===== config.mk =====
export PLATFORM = ihp-sg13g2
export DESIGN_NAME = crc_tx_arbiter
export DESIGN_NICKNAME = d
export VERILOG_FILES = /design/src/rtl/crc_tx_arbiter.sv
export SDC_FILE = /design/constraint.sdc
export NUM_CORES = 1
export LEC_CHECK = 0
export BUFFER_PORTS_ARGS = -buffer_cell sg13g2_buf_2
export CAP_MARGIN = 40
export CORE_MARGIN = 20
export CORE_UTILIZATION = 55
export DETAILED_ROUTE_END_ITERATION = 10
export GPL_TIMING_DRIVEN = 0
export PLACE_DENSITY_LB_ADDON = 0.25
export REMOVE_ABC_BUFFERS = 1
export SLEW_MARGIN = 20
export SYNTH_ARGS = -nofsm -noshare
export SYNTH_HDL_FRONTEND = slang
export SYNTH_SLANG_ARGS = --single-unit

===== constraint.sdc =====
create_clock -name i_clk -period 3.4 [get_ports i_clk]
set_clock_uncertainty 0.2 [all_clocks]
set_input_delay 0.68 -clock i_clk [delete_from_list [all_inputs] [get_ports i_clk]]
set_output_delay 0.68 -clock i_clk [all_outputs]
set_load 0.02 [all_outputs]

===== src/rtl/crc_tx_arbiter.sv =====
// Round-robin arbiter that shares one bit-serial CRC-32 generator among NUM_REQ frame sources.
// Grants one source per frame, forwards its bits, then holds everyone off for the FCS tail and gap.
module crc_tx_arbiter #(
  parameter int NUM_REQ       = 4,
  parameter int ID_W          = 2,
  parameter int TAIL_CYCLES   = 32,
  parameter int GAP_CYCLES    = 4,
  parameter int START_TIMEOUT = 15,
  parameter int LEN_W         = 16
) (
  input  logic               i_clk,
  input  logic               i_rst_n,
  input  logic [NUM_REQ-1:0] i_req,
  input  logic [NUM_REQ-1:0] i_bit_vld,
  input  logic [NUM_REQ-1:0] i_bit,
  input  logic [NUM_REQ-1:0] i_bit_last,
  output logic [NUM_REQ-1:0] o_gnt,
  output logic               o_crc_in_vld,
  output logic               o_crc_in,
  input  logic               i_eng_out_vld,
  output logic               o_busy,
  output logic               o_done,
  output logic [ID_W-1:0]    o_done_id,
  output logic [LEN_W-1:0]   o_frame_bits,
  output logic               o_err_underrun,
  output logic               o_err_timeout
);

  localparam int IDX_W   = $clog2(NUM_REQ);
  localparam int MAX_A   = (TAIL_CYCLES > GAP_CYCLES) ? TAIL_CYCLES : GAP_CYCLES;
  localparam int CNT_MAX = (MAX_A > START_TIMEOUT) ? MAX_A : START_TIMEOUT;
  localparam int CNT_W   = $clog2(CNT_MAX + 1);

  localparam logic [CNT_W-1:0] TAIL_LD = CNT_W'(TAIL_CYCLES - 1);
  localparam logic [CNT_W-1:0] GAP_LD  = CNT_W'(GAP_CYCLES - 1);
  localparam logic [CNT_W-1:0] TO_LD   = CNT_W'(START_TIMEOUT - 1);

  localparam logic [2:0] S_IDLE = 3'd0;
  localparam logic [2:0] S_WAIT = 3'd1;
  localparam logic [2:0] S_DATA = 3'd2;
  localparam logic [2:0] S_TAIL = 3'd3;
  localparam logic [2:0] S_GAP  = 3'd4;

  logic [2:0]         state_q, state_d;
  logic [ID_W-1:0]    ptr_q, ptr_d;
  logic [ID_W-1:0]    gid_q, gid_d;
  logic [NUM_REQ-1:0] gnt_q, gnt_d;
  logic [CNT_W-1:0]   cnt_q, cnt_d;
  logic [LEN_W-1:0]   bits_q, bits_d;
  logic               vld_q, vld_d;
  logic               crc_q, crc_d;
  logic               done_q, done_d;
  logic [ID_W-1:0]    done_id_q, done_id_d;
  logic [LEN_W-1:0]   fbits_q, fbits_d;
  logic               und_q, und_d;
  logic               to_q, to_d;

  logic               pick_vld;
  logic [ID_W-1:0]    pick_id;
  logic [ID_W-1:0]    pick_nxt;
  int                 scan_idx;
  logic [IDX_W-1:0]   g_sel;
  logic               g_vld, g_bit, g_last;

  // Search upward from the pointer, wrapping, for the first pending request.
  always_comb begin
    pick_vld = 1'b0;
    pick_id  = '0;
    pick_nxt = '0;
    scan_idx = 0;
    for (int i = 0; i < NUM_REQ; i++) begin
      scan_idx = int'(ptr_q) + i;
      if (scan_idx >= NUM_REQ) scan_idx = scan_idx - NUM_REQ;
      if (!pick_vld && i_req[IDX_W'(scan_idx)]) begin
        pick_vld = 1'b1;
        pick_id  = ID_W'(scan_idx);
        pick_nxt = (scan_idx == NUM_REQ - 1) ? '0 : ID_W'(scan_idx + 1);
      end
    end
  end

  assign g_sel  = IDX_W'(gid_q);
  assign g_vld  = i_bit_vld[g_sel];
  assign g_bit  = i_bit[g_sel];
  assign g_last = i_bit_last[g_sel];

  always_comb begin
    state_d   = state_q;
    ptr_d     = ptr_q;
    gid_d     = gid_q;
    gnt_d     = gnt_q;
    cnt_d     = cnt_q;
    bits_d    = bits_q;
    vld_d     = 1'b0;
    crc_d     = 1'b0;
    done_d    = 1'b0;
    done_id_d = done_id_q;
    fbits_d   = fbits_q;
    und_d     = 1'b0;
    to_d      = 1'b0;
    case (state_q)
      S_IDLE: begin
        if (pick_vld) begin
          gnt_d   = NUM_REQ'(1) << pick_id;
          gid_d   = pick_id;
          ptr_d   = pick_nxt;
          cnt_d   = TO_LD;
          bits_d  = '0;
          state_d = S_WAIT;
        end
      end
      S_WAIT, S_DATA: begin
        if (g_vld) begin
          vld_d = 1'b1;
          crc_d = g_bit;
          if (bits_q != {LEN_W{1'b1}}) bits_d = bits_q + LEN_W'(1);
          if (g_last) begin
            gnt_d   = '0;
            cnt_d   = TAIL_LD;
            state_d = S_TAIL;
          end else begin
            state_d = S_DATA;
          end
        end else if (state_q == S_DATA) begin
          und_d   = 1'b1;
          gnt_d   = '0;
          cnt_d   = TAIL_LD;
          state_d = S_TAIL;
        end else if (cnt_q == '0) begin
          to_d    = 1'b1;
          gnt_d   = '0;
          state_d = S_IDLE;
        end else begin
          cnt_d = cnt_q - CNT_W'(1);
        end
      end
      S_TAIL: begin
        // The tail count only starts once the generator sees valid low.
        if (!vld_q) begin
          if (cnt_q == '0) begin
            cnt_d   = GAP_LD;
            state_d = S_GAP;
          end else begin
            cnt_d = cnt_q - CNT_W'(1);
          end
        end
      end
      S_GAP: begin
        if (cnt_q != '0) begin
          cnt_d = cnt_q - CNT_W'(1);
        end else if (!i_eng_out_vld) begin
          done_d    = 1'b1;
          done_id_d = gid_q;
          fbits_d   = bits_q;
          state_d   = S_IDLE;
        end
      end
      default: state_d = S_IDLE;
    endcase
  end

  always_ff @(posedge i_clk or negedge i_rst_n) begin
    if (!i_rst_n) begin
      state_q   <= S_IDLE;
      ptr_q     <= '0;
      gid_q     <= '0;
      gnt_q     <= '0;
      cnt_q     <= '0;
      bits_q    <= '0;
      vld_q     <= 1'b0;
      crc_q     <= 1'b0;
      done_q    <= 1'b0;
      done_id_q <= '0;
      fbits_q   <= '0;
      und_q     <= 1'b0;
      to_q      <= 1'b0;
    end else begin
      state_q   <= state_d;
      ptr_q     <= ptr_d;
      gid_q     <= gid_d;
      gnt_q     <= gnt_d;
      cnt_q     <= cnt_d;
      bits_q    <= bits_d;
      vld_q     <= vld_d;
      crc_q     <= crc_d;
      done_q    <= done_d;
      done_id_q <= done_id_d;
      fbits_q   <= fbits_d;
      und_q     <= und_d;
      to_q      <= to_d;
    end
  end

  assign o_gnt          = gnt_q;
  assign o_crc_in_vld   = vld_q;
  assign o_crc_in       = crc_q;
  assign o_busy         = (state_q != S_IDLE);
  assign o_done         = done_q;
  assign o_done_id      = done_id_q;
  assign o_frame_bits   = fbits_q;
  assign o_err_underrun = und_q;
  assign o_err_timeout  = to_q;

endmodule


===== ihp-sg13g2_excerpts/config.mk =====
# From ihp-sg13g2/config.mk (excerpt)
# The design's config.mk overrides what is set with ?=.
export DONT_USE_CELLS += \
sg13g2_lgcp_1 \
sg13g2_sighold \
sg13g2_slgcp_1 \
sg13g2_dfrbp_2
export MIN_ROUTING_LAYER    ?= Metal2
export MAX_ROUTING_LAYER    ?= Metal5

===== ihp-sg13g2_excerpts/tech.lef =====
# From ihp-sg13g2/lef/sg13g2_tech.lef (excerpt)
LAYER Metal1
  TYPE ROUTING ;
  DIRECTION HORIZONTAL ;
  PITCH 0.42 ;
  WIDTH 0.16 ;
END Metal1
LAYER Metal2
  TYPE ROUTING ;
  DIRECTION VERTICAL ;
  PITCH 0.48 ;
  WIDTH 0.20 ;
END Metal2
LAYER Metal3
  TYPE ROUTING ;
  DIRECTION HORIZONTAL ;
  PITCH 0.42 ;
  WIDTH 0.20 ;
END Metal3
LAYER Metal4
  TYPE ROUTING ;
  DIRECTION VERTICAL ;
  PITCH 0.48 ;
  WIDTH 0.20 ;
END Metal4
LAYER Metal5
  TYPE ROUTING ;
  DIRECTION HORIZONTAL ;
  PITCH 0.42 ;
  WIDTH 0.20 ;
END Metal5
# From ihp-sg13g2/lef/sg13g2_stdcell.lef (excerpt)
SITE CoreSite
  CLASS CORE ;
  SIZE 0.48 BY 3.78 ;
END CoreSite

===== ihp-sg13g2_excerpts/setRC.tcl =====
# From ihp-sg13g2/setRC.tcl (excerpt)
# kohm/um and pF/um, for estimates until the routed wires are extracted.
set_layer_rc -layer Metal2 -resistance 2.53519E-03 -capacitance 1.69121E-04
set_layer_rc -layer Metal3 -resistance 1.54329E-03 -capacitance 1.82832E-04
set_layer_rc -layer Metal4 -resistance 6.31424E-04 -capacitance 1.66454E-04
set_layer_rc -layer Metal5 -resistance 6.84051E-04 -capacitance 8.57431E-05
set_wire_rc -signal -resistance 2.07259E-03 -capacitance 1.73072E-04
set_wire_rc -clock -resistance 2.48603E-03 -capacitance 1.44812E-04

===== ihp-sg13g2_excerpts/cells.lib =====
/* Excerpt of the cell library that the flow read, with its values unchanged. Cells: for some kinds
   of gate, the type with the most total area after synthesis of run 1. Some cells of the worst
   setup path after layout of run 1 are included. Delay tables are given for some arcs of that path.
   The other tables are samples, cut to their first index points. Everything else is left out. */
/* ihp-sg13g2/lib/sg13g2_stdcell_typ_1p20V_25C.lib */
library (sg13g2_stdcell_typ_1p20V_25C) {
  delay_model : table_lookup;
  capacitive_load_unit (1,pf);
  leakage_power_unit : "1pW";
  time_unit : "1ns";
  voltage_unit : "1V";
  nom_temperature : 25;
  nom_voltage : 1.2;
  operating_conditions (sg13g2_stdcell_typ_1p20V_25C) {
    process : 1;
    temperature : 25;
    voltage : 1.2;
  }
  power_lut_template (POWER_7x7ds1) {
    variable_1 : input_transition_time;
    variable_2 : total_output_net_capacitance;
  }
  lu_table_template (TIMING_DELAY_7x7ds1) {
    variable_1 : input_net_transition;
    variable_2 : total_output_net_capacitance;
  }
  power_lut_template (passive_POWER_7x1ds1) {
    variable_1 : input_transition_time;
  }
  cell (sg13g2_a21oi_1) {
    area : 9.072;
    cell_leakage_power : 114.477;
    pin (Y) {
      direction : "output";
      function : "!((A1*A2)+B1)";
    }
    pin (A1) {
      direction : "input";
      capacitance : 0.00301392;
    }
    pin (A2) {
      direction : "input";
      capacitance : 0.00304949;
    }
    pin (B1) {
      direction : "input";
      capacitance : 0.00287829;
    }
  }
  cell (sg13g2_buf_2) {
    area : 9.072;
    pin (X) {
      direction : "output";
      function : "A";
      timing () {
        related_pin : "A";
        timing_sense : positive_unate;
        timing_type : combinational;
        cell_fall (TIMING_DELAY_7x7ds1) {
          index_1 ("0.0186, 0.0966, 0.174, 0.3294, 0.6408, 1.263, 2.5074");
          index_2 ("0.001, 0.0468, 0.078, 0.1296, 0.216, 0.36, 0.6");
          values ( \
            "0.0610477, 0.122568, 0.157706, 0.215185, 0.311077, 0.470558, 0.736255", \
            "0.0973287, 0.160149, 0.195372, 0.252816, 0.348678, 0.508213, 0.773823", \
            "0.121182, 0.185907, 0.221283, 0.278717, 0.374545, 0.533945, 0.799671", \
            "0.154834, 0.224317, 0.259635, 0.317004, 0.4127, 0.572011, 0.837483", \
            "0.200369, 0.278554, 0.314848, 0.371552, 0.466412, 0.625818, 0.890958", \
            "0.25536, 0.348347, 0.386094, 0.442896, 0.537948, 0.696205, 0.961124", \
            "0.323575, 0.436744, 0.478766, 0.539276, 0.635419, 0.794093, 1.05872" \
          );
        }
      }
    }
    pin (A) {
      direction : "input";
      capacitance : 0.00261926;
    }
  }
  cell (sg13g2_dfrbpq_1) {
    area : 48.9888;
    cell_leakage_power : 510.516;
    pin (Q) {
      direction : "output";
      function : "IQ";
    }
    pin (CLK) {
      direction : "input";
      capacitance : 0.00276968;
      internal_power () {
        rise_power (passive_POWER_7x1ds1) {
          index_1 ("0.0186, 0.0966, 0.174");
          values ( \
            "0.0110468, 0.0106605, 0.0106869" \
          );
        }
      }
    }
    pin (D) {
      direction : "input";
      capacitance : 0.00141962;
    }
    pin (RESET_B) {
      direction : "input";
      capacitance : 0.00508666;
    }
    ff (IQ,IQN) {
      clear : "RESET_B'";
      clocked_on : "CLK";
      next_state : "D";
    }
  }
  cell (sg13g2_mux2_1) {
    area : 18.144;
    cell_leakage_power : 246.339;
    pin (X) {
      direction : "output";
      function : "(!S*A0)+(S*A1)";
    }
    pin (A0) {
      direction : "input";
      capacitance : 0.00278055;
    }
    pin (A1) {
      direction : "input";
      capacitance : 0.00288461;
    }
    pin (S) {
      direction : "input";
      capacitance : 0.00505031;
    }
  }
  cell (sg13g2_nand2_1) {
    area : 7.2576;
    cell_leakage_power : 81.2456;
    pin (Y) {
      direction : "output";
      function : "!(A*B)";
    }
    pin (A) {
      direction : "input";
      capacitance : 0.00288593;
    }
    pin (B) {
      direction : "input";
      capacitance : 0.00297812;
    }
  }
  cell (sg13g2_nor3_1) {
    area : 9.072;
    pin (Y) {
      direction : "output";
      function : "!(A+B+C)";
      timing () {
        related_pin : "C";
        timing_sense : negative_unate;
        timing_type : combinational;
        cell_rise (TIMING_DELAY_7x7ds1) {
          index_1 ("0.0186, 0.0966, 0.174, 0.3294, 0.6408, 1.263, 2.5074");
          index_2 ("0.001, 0.0234, 0.039, 0.0648, 0.108, 0.18, 0.3");
          values ( \
            "0.05497, 0.255903, 0.392517, 0.618077, 0.995398, 1.62475, 2.67217", \
            "0.079928, 0.28532, 0.42247, 0.648649, 1.02742, 1.6559, 2.70405", \
            "0.0963977, 0.315647, 0.452484, 0.678887, 1.0568, 1.68655, 2.73439", \
            "0.11943, 0.375461, 0.516709, 0.74326, 1.12112, 1.75048, 2.79877", \
            "0.152682, 0.473243, 0.633798, 0.873176, 1.25466, 1.88333, 2.93113", \
            "0.200094, 0.611651, 0.809913, 1.09075, 1.50509, 2.14683, 3.19143", \
            "0.268871, 0.802406, 1.05985, 1.41127, 1.91209, 2.6306, 3.7215" \
          );
        }
      }
    }
    pin (A) {
      direction : "input";
      capacitance : 0.00301098;
    }
    pin (B) {
      direction : "input";
      capacitance : 0.00302226;
    }
    pin (C) {
      direction : "input";
      capacitance : 0.00289876;
    }
  }
  cell (sg13g2_o21ai_1) {
    area : 9.072;
    cell_leakage_power : 126.64;
    pin (Y) {
      direction : "output";
      function : "!((A1+A2)*B1)";
      internal_power () {
        related_pin : "B1";
        rise_power (POWER_7x7ds1) {
          index_1 ("0.0186, 0.0966");
          index_2 ("0.001, 0.0234");
          values ( \
            "0.00172614, 0.00224959", \
            "0.00156982, 0.00200902" \
          );
        }
      }
    }
    pin (A1) {
      direction : "input";
      capacitance : 0.00337155;
    }
    pin (A2) {
      direction : "input";
      capacitance : 0.0033406;
    }
    pin (B1) {
      direction : "input";
      capacitance : 0.00320963;
    }
  }
}

---- After elaboration in Yosys (flattened, before gate mapping) ----
Index checks and enable logic that the tools add are counted.
word-level totals
  output and inout port bits .............. 28
  bits in registers ....................... 56
cells by class
  multiplexer cells ....................... 81
  reduce and logical (&&, ||, !) cells .... 19
  bitwise gates (word level) .............. 2
  equal/unequal tests ..................... 20
  add/sub/neg operators ................... 13
  shift-type cells ........................ 1
  magnitude comparators ................... 9
operators with widths
  kind                     number
  $eq A32 B3 Y1 const B    4
  $mux W32                 4
  $mux W16                 3
  $mux W6                  8
  $pmux W16 S2             1
  $mux W1                  30
  $mux W2                  12
  $mux W3                  8
  $pmux W6 S4              1
  $mux W4                  5
  $add A16 B1 Y16 const B  1
  $lt A2 B4 Y1 const B     4
  $ne A16 B16 Y1 const B   1
  $ne A2 B2 Y1 const B     8
  $bmux W1 S2              7
  $pmux W3 S4              1
  $reduce_and A6 Y1        2
  $sub A3 B3 Y4 const B    3
  $ge A3 B3 Y1 const B     3
  $add A2 B2 Y2 const B    4
  $ne A4 B4 Y1 const B     2
  $pmux W4 S2              1
  $reduce_and A4 Y1        2
  $add A2 B2 Y3 const B    2
  other kinds (22)         28

---- Longest topological paths before layout ----
Gate-level depths: netlist of run 1.
  word-level depth ........................ 18
  mapped depth ............................ 9
  depth with buffers taken out ............ 6

---- Worst setup path before layout of run 1 ----
No wires, ideal clock.
  kind .................................... input port to flip-flop
  start point ............................. in i_bit_vld[2]
  end point ............................... reg bits_q[13]
  setup time .............................. 126 ps
  cell stages on the path ................. 7
  required time ........................... 3074 ps
  setup slack ............................. 1633 ps
  arrival ................................. 1441 ps
  path through ............................ mux4_1 > buf_8 > nand2_1 > a21oi_2 > buf_8 > nand4_1 > o21ai_1
between the ends
  longest elaborated chain between the ends .. 4
RTL lines
  what                           line  text
  from (decl)                    14    input logic [NUM_REQ-1:0] i_bit_vld,
  $bmux W1 S2                    83    assign g_vld = i_bit_vld[g_sel];
  $mux W1 (implied by the code)  83
  $ne A2 B2 Y1 (no line)         --
  $reduce_and A4 Y1 (no line)    --
  to (signal assigned)           183   bits_q <= bits_d;
  to (decl)                      49    logic [LEN_W-1:0] bits_q, bits_d;
Every way passes these cells. The select of a mux whose other input is x is not followed.
A chain may end at the register's enable or synchronous reset.

---- Worst setup path in the final report of run 1 ----
  start point ............................. reg state_q[2]
  end point ............................... out o_busy
between the ends
  longest elaborated chain between the ends .. 1
RTL lines
  what                    line  text
  from (decl)             44    logic [2:0] state_q, state_d;
  from (signal assigned)  178   state_q <= state_d;
  $reduce_bool A3 Y1      197   assign o_busy = (state_q != S_IDLE);
  to (decl)               21    output logic o_busy,
Every way passes these cells.

---- Cells and area after synthesis of run 1, for the excerpt's cell types ----
instances and area
  cell              number  area (um2)
  dfrbpq_1          56      2743.4
  o21ai_1           45      408.2
  mux2_1            22      399.2
  a21oi_1           32      290.3
  nand2_1           29      210.5
  nor3_1            9       81.6
  buf_2             2       18.1
  other types (27)  136     1494.9
  all cells         331     5646.2

---- Cell delays on the worst setup path of the routed design of run 1 ----
Loads are pin plus wire capacitance. Wire resistance can move a delay away from a plain table lookup.
launch
  kind .................................... flip-flop to output port
  clock arrival at the launching flip-flop .. 0.2318 ns
arc by arc
  cell      timing arc  edges         wire delay to the input (ns)  input slew (ns)  load (pF)  cell delay (ns)  arrival at the output (ns)
  dfrbpq_1  CLK to Q    rise to fall  0.0000                        0.0472           0.0080     0.1851           0.4169
  buf_1     A to X      fall to fall  0.0001                        0.0334           0.0358     0.1418           0.5588
  buf_1     A to X      fall to fall  0.0007                        0.1162           0.0350     0.1734           0.7330
  nor3_1    C to Y      fall to rise  0.0002                        0.1143           0.0076     0.1447           0.8779
  inv_1     A to Y      rise to fall  0.0000                        0.1440           0.0437     0.1912           1.0692
  buf_2     A to X      fall to fall  0.0003                        0.1534           0.0221     0.1442           1.2136
end of the path
  arrival ................................. 1.2139 ns
  required time ........................... 2.5200 ns
  setup slack ............................. 1.3061 ns

==> summary.md, run 1 <==
| Metric | Value |
|---|---|
| Status | `finished, final reports clean` |
| FF-to-FF path depth | `9` |
| Initial DRC Count | `164` |
| WL/cell | `25.0 µm` |
| Metal4 WL | `229 µm` |
| Commonest non-fill, non-tap cell in the layout | `dfrbpq_1` |
| Pint | `1.50 mW` |
| Crit share post-route | `61.6%` |
| Critical path launch point | `state_q[2]` |
| Leak pwr | `263 nW` |
| RSZ-0062 raised after global routing | `no` |
| Clock network power share | `10.6%` |
| Gr ovfl total | `0` |
| CP Max Fanout | `8` |
| Top post-synthesis cells by area | `dfrbpq_1 49%, o21ai_1 7.2%, mux2_1 7.1%` |
| Largest net degree at the start of global routing | `9` |
| Share of cells above drive strength 1 | `16.3%` |
| HP Start | `o_frame_bits[7]` |
| Number of setup buffers added after CTS | `0` |
| CP Data Arrival Time | `1210 ps` |
| Multi-input gate area | `0.00260 mm²` |
| Main synth FF type | `dfrbpq_1` |
| Post-Syn Area | `0.00565 mm²` |
| Post-Route WL | `9990 µm` |
| Tmin final | `2090 ps` |
| Initial antenna violation count | `0` |
| FF-to-FF Start | `state_q[1]` |
| Num rows | `26` |
| Reg2reg setup slack | `1530 ps` |
| Critical Path, Cell by Cell | `buf_1 -> buf_1 -> nor3_1 -> inv_1 -> buf_2` |
| Global Route Usage Sum | `7.00%` |
| Share of the synthesized area in the top cell type | `48.6%` |
| Register share of total power | `51.4%` |
| Hpwl dp | `7790 µm` |
| Final GP Congestion | `0.560` |
| Syn-to-layout area delta | `9.64%` |
| Initial Util | `57.0%` |
| Die extent in y | `141 µm` |
| Worst slew margin | `86.8%` |
| Seq cells post-synth | `56` |
| Post-cts repair resize count | `0` |
| Yosys top cell by area | `dfrbpq_1` |
| Setup_tns | `0 ps` |
| CTS sink cnt | `56` |
| Combinational share of power | `38.0%` |
| Startpoint types | `register` |
| Detail Route Antenna Nets | `0` |
| Compound-Gate Fraction of Synth Area | `16.6%` |
| DR WL Metal3 | `4420 µm` |
| Final setup vio count | `0` |
| Distinct cells, synth | `34` |
| Hold Fails Final Rpt | `0` |
| Fillers | `515` |
| CTS tree | `built` |
| Wl on Metal2 | `5350 µm` |
| Commonest cells after routing, fill and taps aside | `56 x dfrbpq_1, 46 x buf_2, 45 x o21ai_1` |
| Drt drc | `0` |
| XOR/XNOR share of the synthesized area | `0.257%` |
| # Taps | `0` |
| VDD IR-drop max | `0.00282 V` |
| PwrDens | `353 mW/mm²` |
| Max_cap viols | `0` |
| Sequential element share of the synthesized area | `48.6%` |
| Mapped Avg Cell Area | `17.1 µm²` |
| Vias in the first global route | `2614` |
| Worst Hold Class | `reg2reg` |
| Vias per inst | `6.46` |
| Cells after synthesis | `331` |
| First-pass GRT wire length | `15900 µm` |
| Main combinational cell family by area after synthesis | `simple AND/OR/NAND/NOR gates` |
| Die ar. | `0.0200 mm²` |
| Final Slew Violations | `0` |
| Reg clk slew, reported paths | `50 ps` |
| Via count | `2579` |
| Hold-fix buffers at CTS | `0` |
| # diodes | `0` |
| Final worst setup slack | `1310 ps` |
| WHS | `84.6 ps` |
| Io pins | `47` |
| Switching Fraction | `31.3%` |
| NetSw | `0.684 mW` |
| Max-fanout violation count | `0` |
| WS Path Type | `reg2out` |
| Least-Margin Pin Slew | `330 ps` |
| Critical R2R Capture | `bits_q[2]` |
| H-tree Lvls | `3` |
| DP Worst Slack | `1190 ps` |
| CP dominant cell by count | `buf_1` |
| IO buf count | `46` |
| Critical path endpoint category | `output port` |
| Root Driver | `buf_4` |
| Post-synthesis mux area share | `9.80%` |
| CP max-delay cell | `dfrbpq_1` |
| Critical Path RT | `2520 ps` |
| Total Nets Final | `420` |
| Die X-Extent | `141 µm` |
| Simple-gate share of the synthesized area | `19.4%` |
| Worst skew pair latency | `240 ps` |
| CP max stage delay | `190 ps` |
| Clock Tree Buf Depth | `2` |
| Num CTS Buffers | `9` |
| Fmax | `478 MHz` |
| Flip-flop and latch area | `0.00274 mm²` |
| Core area | `0.00991 mm²` |
| CP Capture Point | `o_busy` |
| Ys Warns | `1` |
| Drt pass-1 iters | `4` |
| Finished Core Util | `62.5%` |
## cell families (layout without fill, tap and decap cells)
| family | Yosys count | after routing |
|---|---|---|
| compound gates | 96 | 96 |
| xor+xnor | 1 | 1 |
| buf+inv | 32 | 100 |
| flops | 56 | 56 |
| mux | 27 | 27 |
| simple gates | 119 | 119 |
## worst min-delay path by stage
stage	slack, ps	to	depth (start not counted)
6_report	80	o_frame_bits[7]	2
3_5_place_dp	70	cnt_q[5]	2
2_1_floorplan	60	cnt_q[5]	2
3_3_place_gp	70	cnt_q[5]	2
4_1_cts	80	cnt_q[5]	2
5_1_grt	100	cnt_q[5]	2
## power groups by stage
stage                     sequential, mW  combinational (mW)  clock (mW)
after CTS                           1.13               0.832       0.237
final                               1.12               0.831       0.231
after detailed placement            1.14               0.828           0
after floorplan                     1.17               0.543           0
after global routing                1.14               0.916       0.256
after global placement              1.18               0.719           0
## area by class of cell
class	count	share of cell area, %
Clock buffer	9	2.11
Timing Repair Buffer	74	10.0
Inverter	17	1.49
Multi-Input combinational cell	243	42.1
Sequential cell	56	44.3
## synth_stat cells (8+ instances only)
cell type / n
and3_1: 8
nand2_1: 29
nand3_1: 13
nand2b_1: 10
a21oi_1: 32
mux2_1: 22
nor2b_1: 8
nor2_1: 21
dfrbpq_1: 56
o21ai_1: 45
nor3_1: 9
inv_1: 17
a21o_1: 9
## through the flow
step / std cells / power [mW] / instance area (µm²)
after detailed placement: 390 / 1.97 / 6060
after global placement: 362 / 1.90 / 5860
after CTS: 399 / 2.19 / 6190
after floorplan: 316 / 1.72 / 5440
final: 399 / 2.19 / 6190
after global routing: 399 / 2.31 / 6190
## routing by layer
layer | track usage, % | up-vias | part of all wire [%]
Metal5 | 0 | - | 0
Metal2 | 17.9 | 1181 | 54
Metal4 | 0 | 0 | 2.3
Metal1 | - | 1356 | -
Metal3 | 11.0 | 42 | 44
## sequential cells by signal, summed over array words and instances (netlist names)
| signal | flops |
|---|---|
| bits_q | 16 |
| o_frame_bits | 16 |
| cnt_q | 6 |
| o_gnt | 4 |
| state_q | 3 |
| g_sel | 2 |
| o_done_id | 2 |
| ptr_q | 2 |
| o_crc_in | 1 |
| o_crc_in_vld | 1 |
| o_done | 1 |
| o_err_timeout | 1 |
| o_err_underrun | 1 |
## worst max-delay path: cells and delay by family, from the launching register on
family,cells,cell delay (ps)
flops,1,190
buf+inv,4,640
simple gates,1,140
No activity file was read; power rests on OpenSTA's default activity.
==> run 2, diff against run 1 <==
--- a/config.mk
+++ b/config.mk
@@ -5,6 +5,7 @@
 export SDC_FILE = /design/constraint.sdc
 export NUM_CORES = 1
 export LEC_CHECK = 0
+export ABC_AREA = 1
 export BUFFER_PORTS_ARGS = -buffer_cell sg13g2_buf_2
 export CAP_MARGIN = 40
 export CORE_MARGIN = 20
==> constraint.sdc (replaced) <==
create_clock -name i_clk -period 2.1 [get_ports i_clk]
set_clock_uncertainty 0.2 [all_clocks]
set_input_delay 0.42 -clock i_clk [delete_from_list [all_inputs] [get_ports i_clk]]
set_output_delay 0.42 -clock i_clk [all_outputs]
set_load 0.02 [all_outputs]
==> summary.md, run 2 <==
| Metric | Value |
|---|---|
| Status | `finished, final reports clean` |
| Clock Tree Buf Depth | `2` |
| Root Driver | `buf_4` |
| Cells after synthesis | `389` |
| Commonest cells after routing, fill and taps aside | `64 x inv_1, 53 x nor2_1, 53 x dfrbpq_1` |
| First-pass GRT wire length | `16500 µm` |
| Share of cells above drive strength 1 | `20.0%` |
| WS Path Type | `reg2reg` |
| Startpoint types | `register` |
| Io pins | `47` |
| Distinct cells, synth | `23` |
| Top post-synthesis cells by area | `dfrbpq_1 50%, nor2_1 7.2%, nand2_1 6.7%` |
| Critical path endpoint category | `register` |
| Metal4 WL | `402 µm` |
| Worst slew margin | `89.9%` |
| FF-to-FF Start | `bits_q[1]` |
| Vias in the first global route | `2726` |
| Share of the synthesized area in the top cell type | `49.8%` |
| Core area | `0.00943 mm²` |
| Yosys top cell by area | `dfrbpq_1` |
| Seq cells post-synth | `56` |
| Post-Route WL | `10300 µm` |
| Drt drc | `0` |
| Critical R2R Capture | `bits_q[13]` |
| Final setup vio count | `0` |
| Num rows | `25` |
| Worst skew pair latency | `230 ps` |
| Flip-flop and latch area | `0.00275 mm²` |
| Overall Power | `3.71 mW` |
| Gr ovfl total | `0` |
| Final GP Congestion | `0.470` |
| CTS tree | `built` |
| Commonest non-fill, non-tap cell in the layout | `inv_1` |
| IO buf count | `46` |
| FF-to-FF path depth | `16` |
| CP max stage delay | `220 ps` |
| Global Route Usage Sum | `7.28%` |
| CP Capture Point | `bits_q[13]` |
| Wl on Metal2 | `5830 µm` |
| Max_cap viols | `0` |
| Die ar. | `0.0196 mm²` |
| Reg2reg setup slack | `110 ps` |
| Die X-Extent | `140 µm` |
| # diodes | `0` |
| Max-fanout violation count | `0` |
| Detail Route Antenna Nets | `0` |
| CP Data Arrival Time | `1910 ps` |
| WL/cell | `21.7 µm` |
| DR WL Metal3 | `4100 µm` |
| CP Max Fanout | `8` |
| Tmin final | `1990 ps` |
| CP max-delay cell | `dfrbpq_2` |
| CTS sink cnt | `56` |
| Fillers | `498` |
| Fmax | `502 MHz` |
| Hold Path Depth | `1` |
| PwrDens | `585 mW/mm²` |
| Initial DRC Count | `144` |
| Reg clk slew, reported paths | `50 ps` |
| Main synth FF type | `dfrbpq_1` |
| Drt pass-1 iters | `4` |
| Syn-to-layout area delta | `15.1%` |
| Die extent in y | `140 µm` |
| Hpwl dp | `8100 µm` |
| Critical Path, Cell by Cell | `nand2_2 -> nor3_2 -> nand4_1 -> buf_2 -> nor3_2 -> nand4_1 -> nor3_2 -> nand3_1 -> nand2_1 -> nand2_2 -> buf_8 -> nand2_2 -> buf_8 -> buf_8 -> nand2_2 -> nand2_2` |
| CP dominant cell by count | `nand2_2` |
| VDD IR-drop max | `0.00741 V` |
| Initial Util | `58.4%` |
| Hold-fix buffers at CTS | `0` |
| Synth top cells by count | `65 x inv_1, 56 x dfrbpq_1, 55 x nor2_1` |
| Final worst setup slack | `109 ps` |
| Critical path launch point | `bits_q[1]` |
| Via count | `2731` |
| Mapped Avg Cell Area | `14.2 µm²` |
| Worst Hold Class | `reg2reg` |
| Initial antenna violation count | `0` |
| Largest net degree at the start of global routing | `9` |
| Count leader, synth | `inv_1` |
| Total Nets Final | `497` |
| Leak pwr | `221 nW` |
| Sequential element share of the synthesized area | `49.8%` |
| H-tree Lvls | `3` |
| Ys Warns | `1` |
| Critical Path RT | `2010 ps` |
| Placed cell count | `450` |
| Final Instance Count excl. Fillers | `476` |
| Least-Margin Pin Slew | `254 ps` |
| Final Slew Violations | `0` |
| # Taps | `0` |
| Vias per inst | `5.74` |
| Num CTS Buffers | `9` |
| Multi-input gate area | `0.00234 mm²` |
| Hold Fails Final Rpt | `0` |
| DP Worst Slack | `-566 ps` |
| Crit share post-route | `94.8%` |
| Post-Syn Area | `0.00551 mm²` |
[run 2: cell types whose count changed in the layout (fill, tap and decap cells not counted), moves of 8 or more]
cell	before	now
a21o_1	9	1
a21oi_1	32	19
and3_1	8	0
inv_1	17	64
mux2_1	22	8
nand2_1	29	51
nand2_2	1	23
nand3_1	13	25
nor2_1	21	53
nor3_1	9	17
[run 2: metrics by stage]
step	setup TNS [ps]	instance area [µm²]	hold WS, ps	utilization (%)
2_1_floorplan	0	5430	60.5	-
3_3_place_gp	-8980	5840	71.1	61.9
3_5_place_dp	-6930	6020	72.7	63.8
4_1_cts	0	6250	87.1	66.3
5_1_grt	-5.71	6340	105	67.2
6_report	0	6340	83.4	67.2
[run 2: cell families after synthesis]
logic type / Yosys count / synth area share, %
DFF: 56 / 49.8
buffers and inverters: 74 / 7.97
AOI/OAI and AO/OA: 60 / 9.98
and+or+nand+nor: 187 / 28.6
muxes: 8 / 2.63
xor gates and xnor gates: 4 / 1.05
[run 2: worst max-delay path: cells and delay by family (launching register included)]
| family | cells | cell delay (ps) |
|---|---|---|
| DFF | 1 | 220 |
| and+or+nand+nor | 12 | 1060 |
| buffers and inverters | 4 | 400 |
[run 2: per-layer routing]
layer / vias up / GRT usage, % / part of all wire (%)
Metal1: 1455 / - / -
Metal2: 1207 / 19.5 / 56
Metal3: 67 / 10.5 / 40
Metal4: 2 / 0.358 / 3.9
Metal5: - / 0 / 0.068
[run 2: worst min path at each step]
stage                   from       end  slack [ps]
finish              cnt_q[5]  cnt_q[5]          80
global route        cnt_q[5]  cnt_q[5]         110
CTS                 cnt_q[5]  cnt_q[5]          90
global placement    cnt_q[5]  cnt_q[5]          70
detailed placement  cnt_q[5]  cnt_q[5]          70
floorplan           cnt_q[5]  cnt_q[5]          60
[run 2: cell type report]
type	instances	area share, %
repair buffers	87	12.2
flip-flops and latches	56	43.3
inverters	65	5.61
multi-input cells	259	36.8
clock buffers	9	2.06
[run 2: where the power goes]
group          internal, mW  switching [mW]  total [mW]
sequential             1.72          0.0939        1.82
clock                 0.158           0.219       0.378
combinational         0.539           0.977        1.52
total                  2.42            1.29        3.71
[run 2: timing repair]
action	in CTS	in global routing
gates resized for setup	12	5
setup buffers	7	10
endpoints found under the setup margin	21	24
pin swaps	6	7
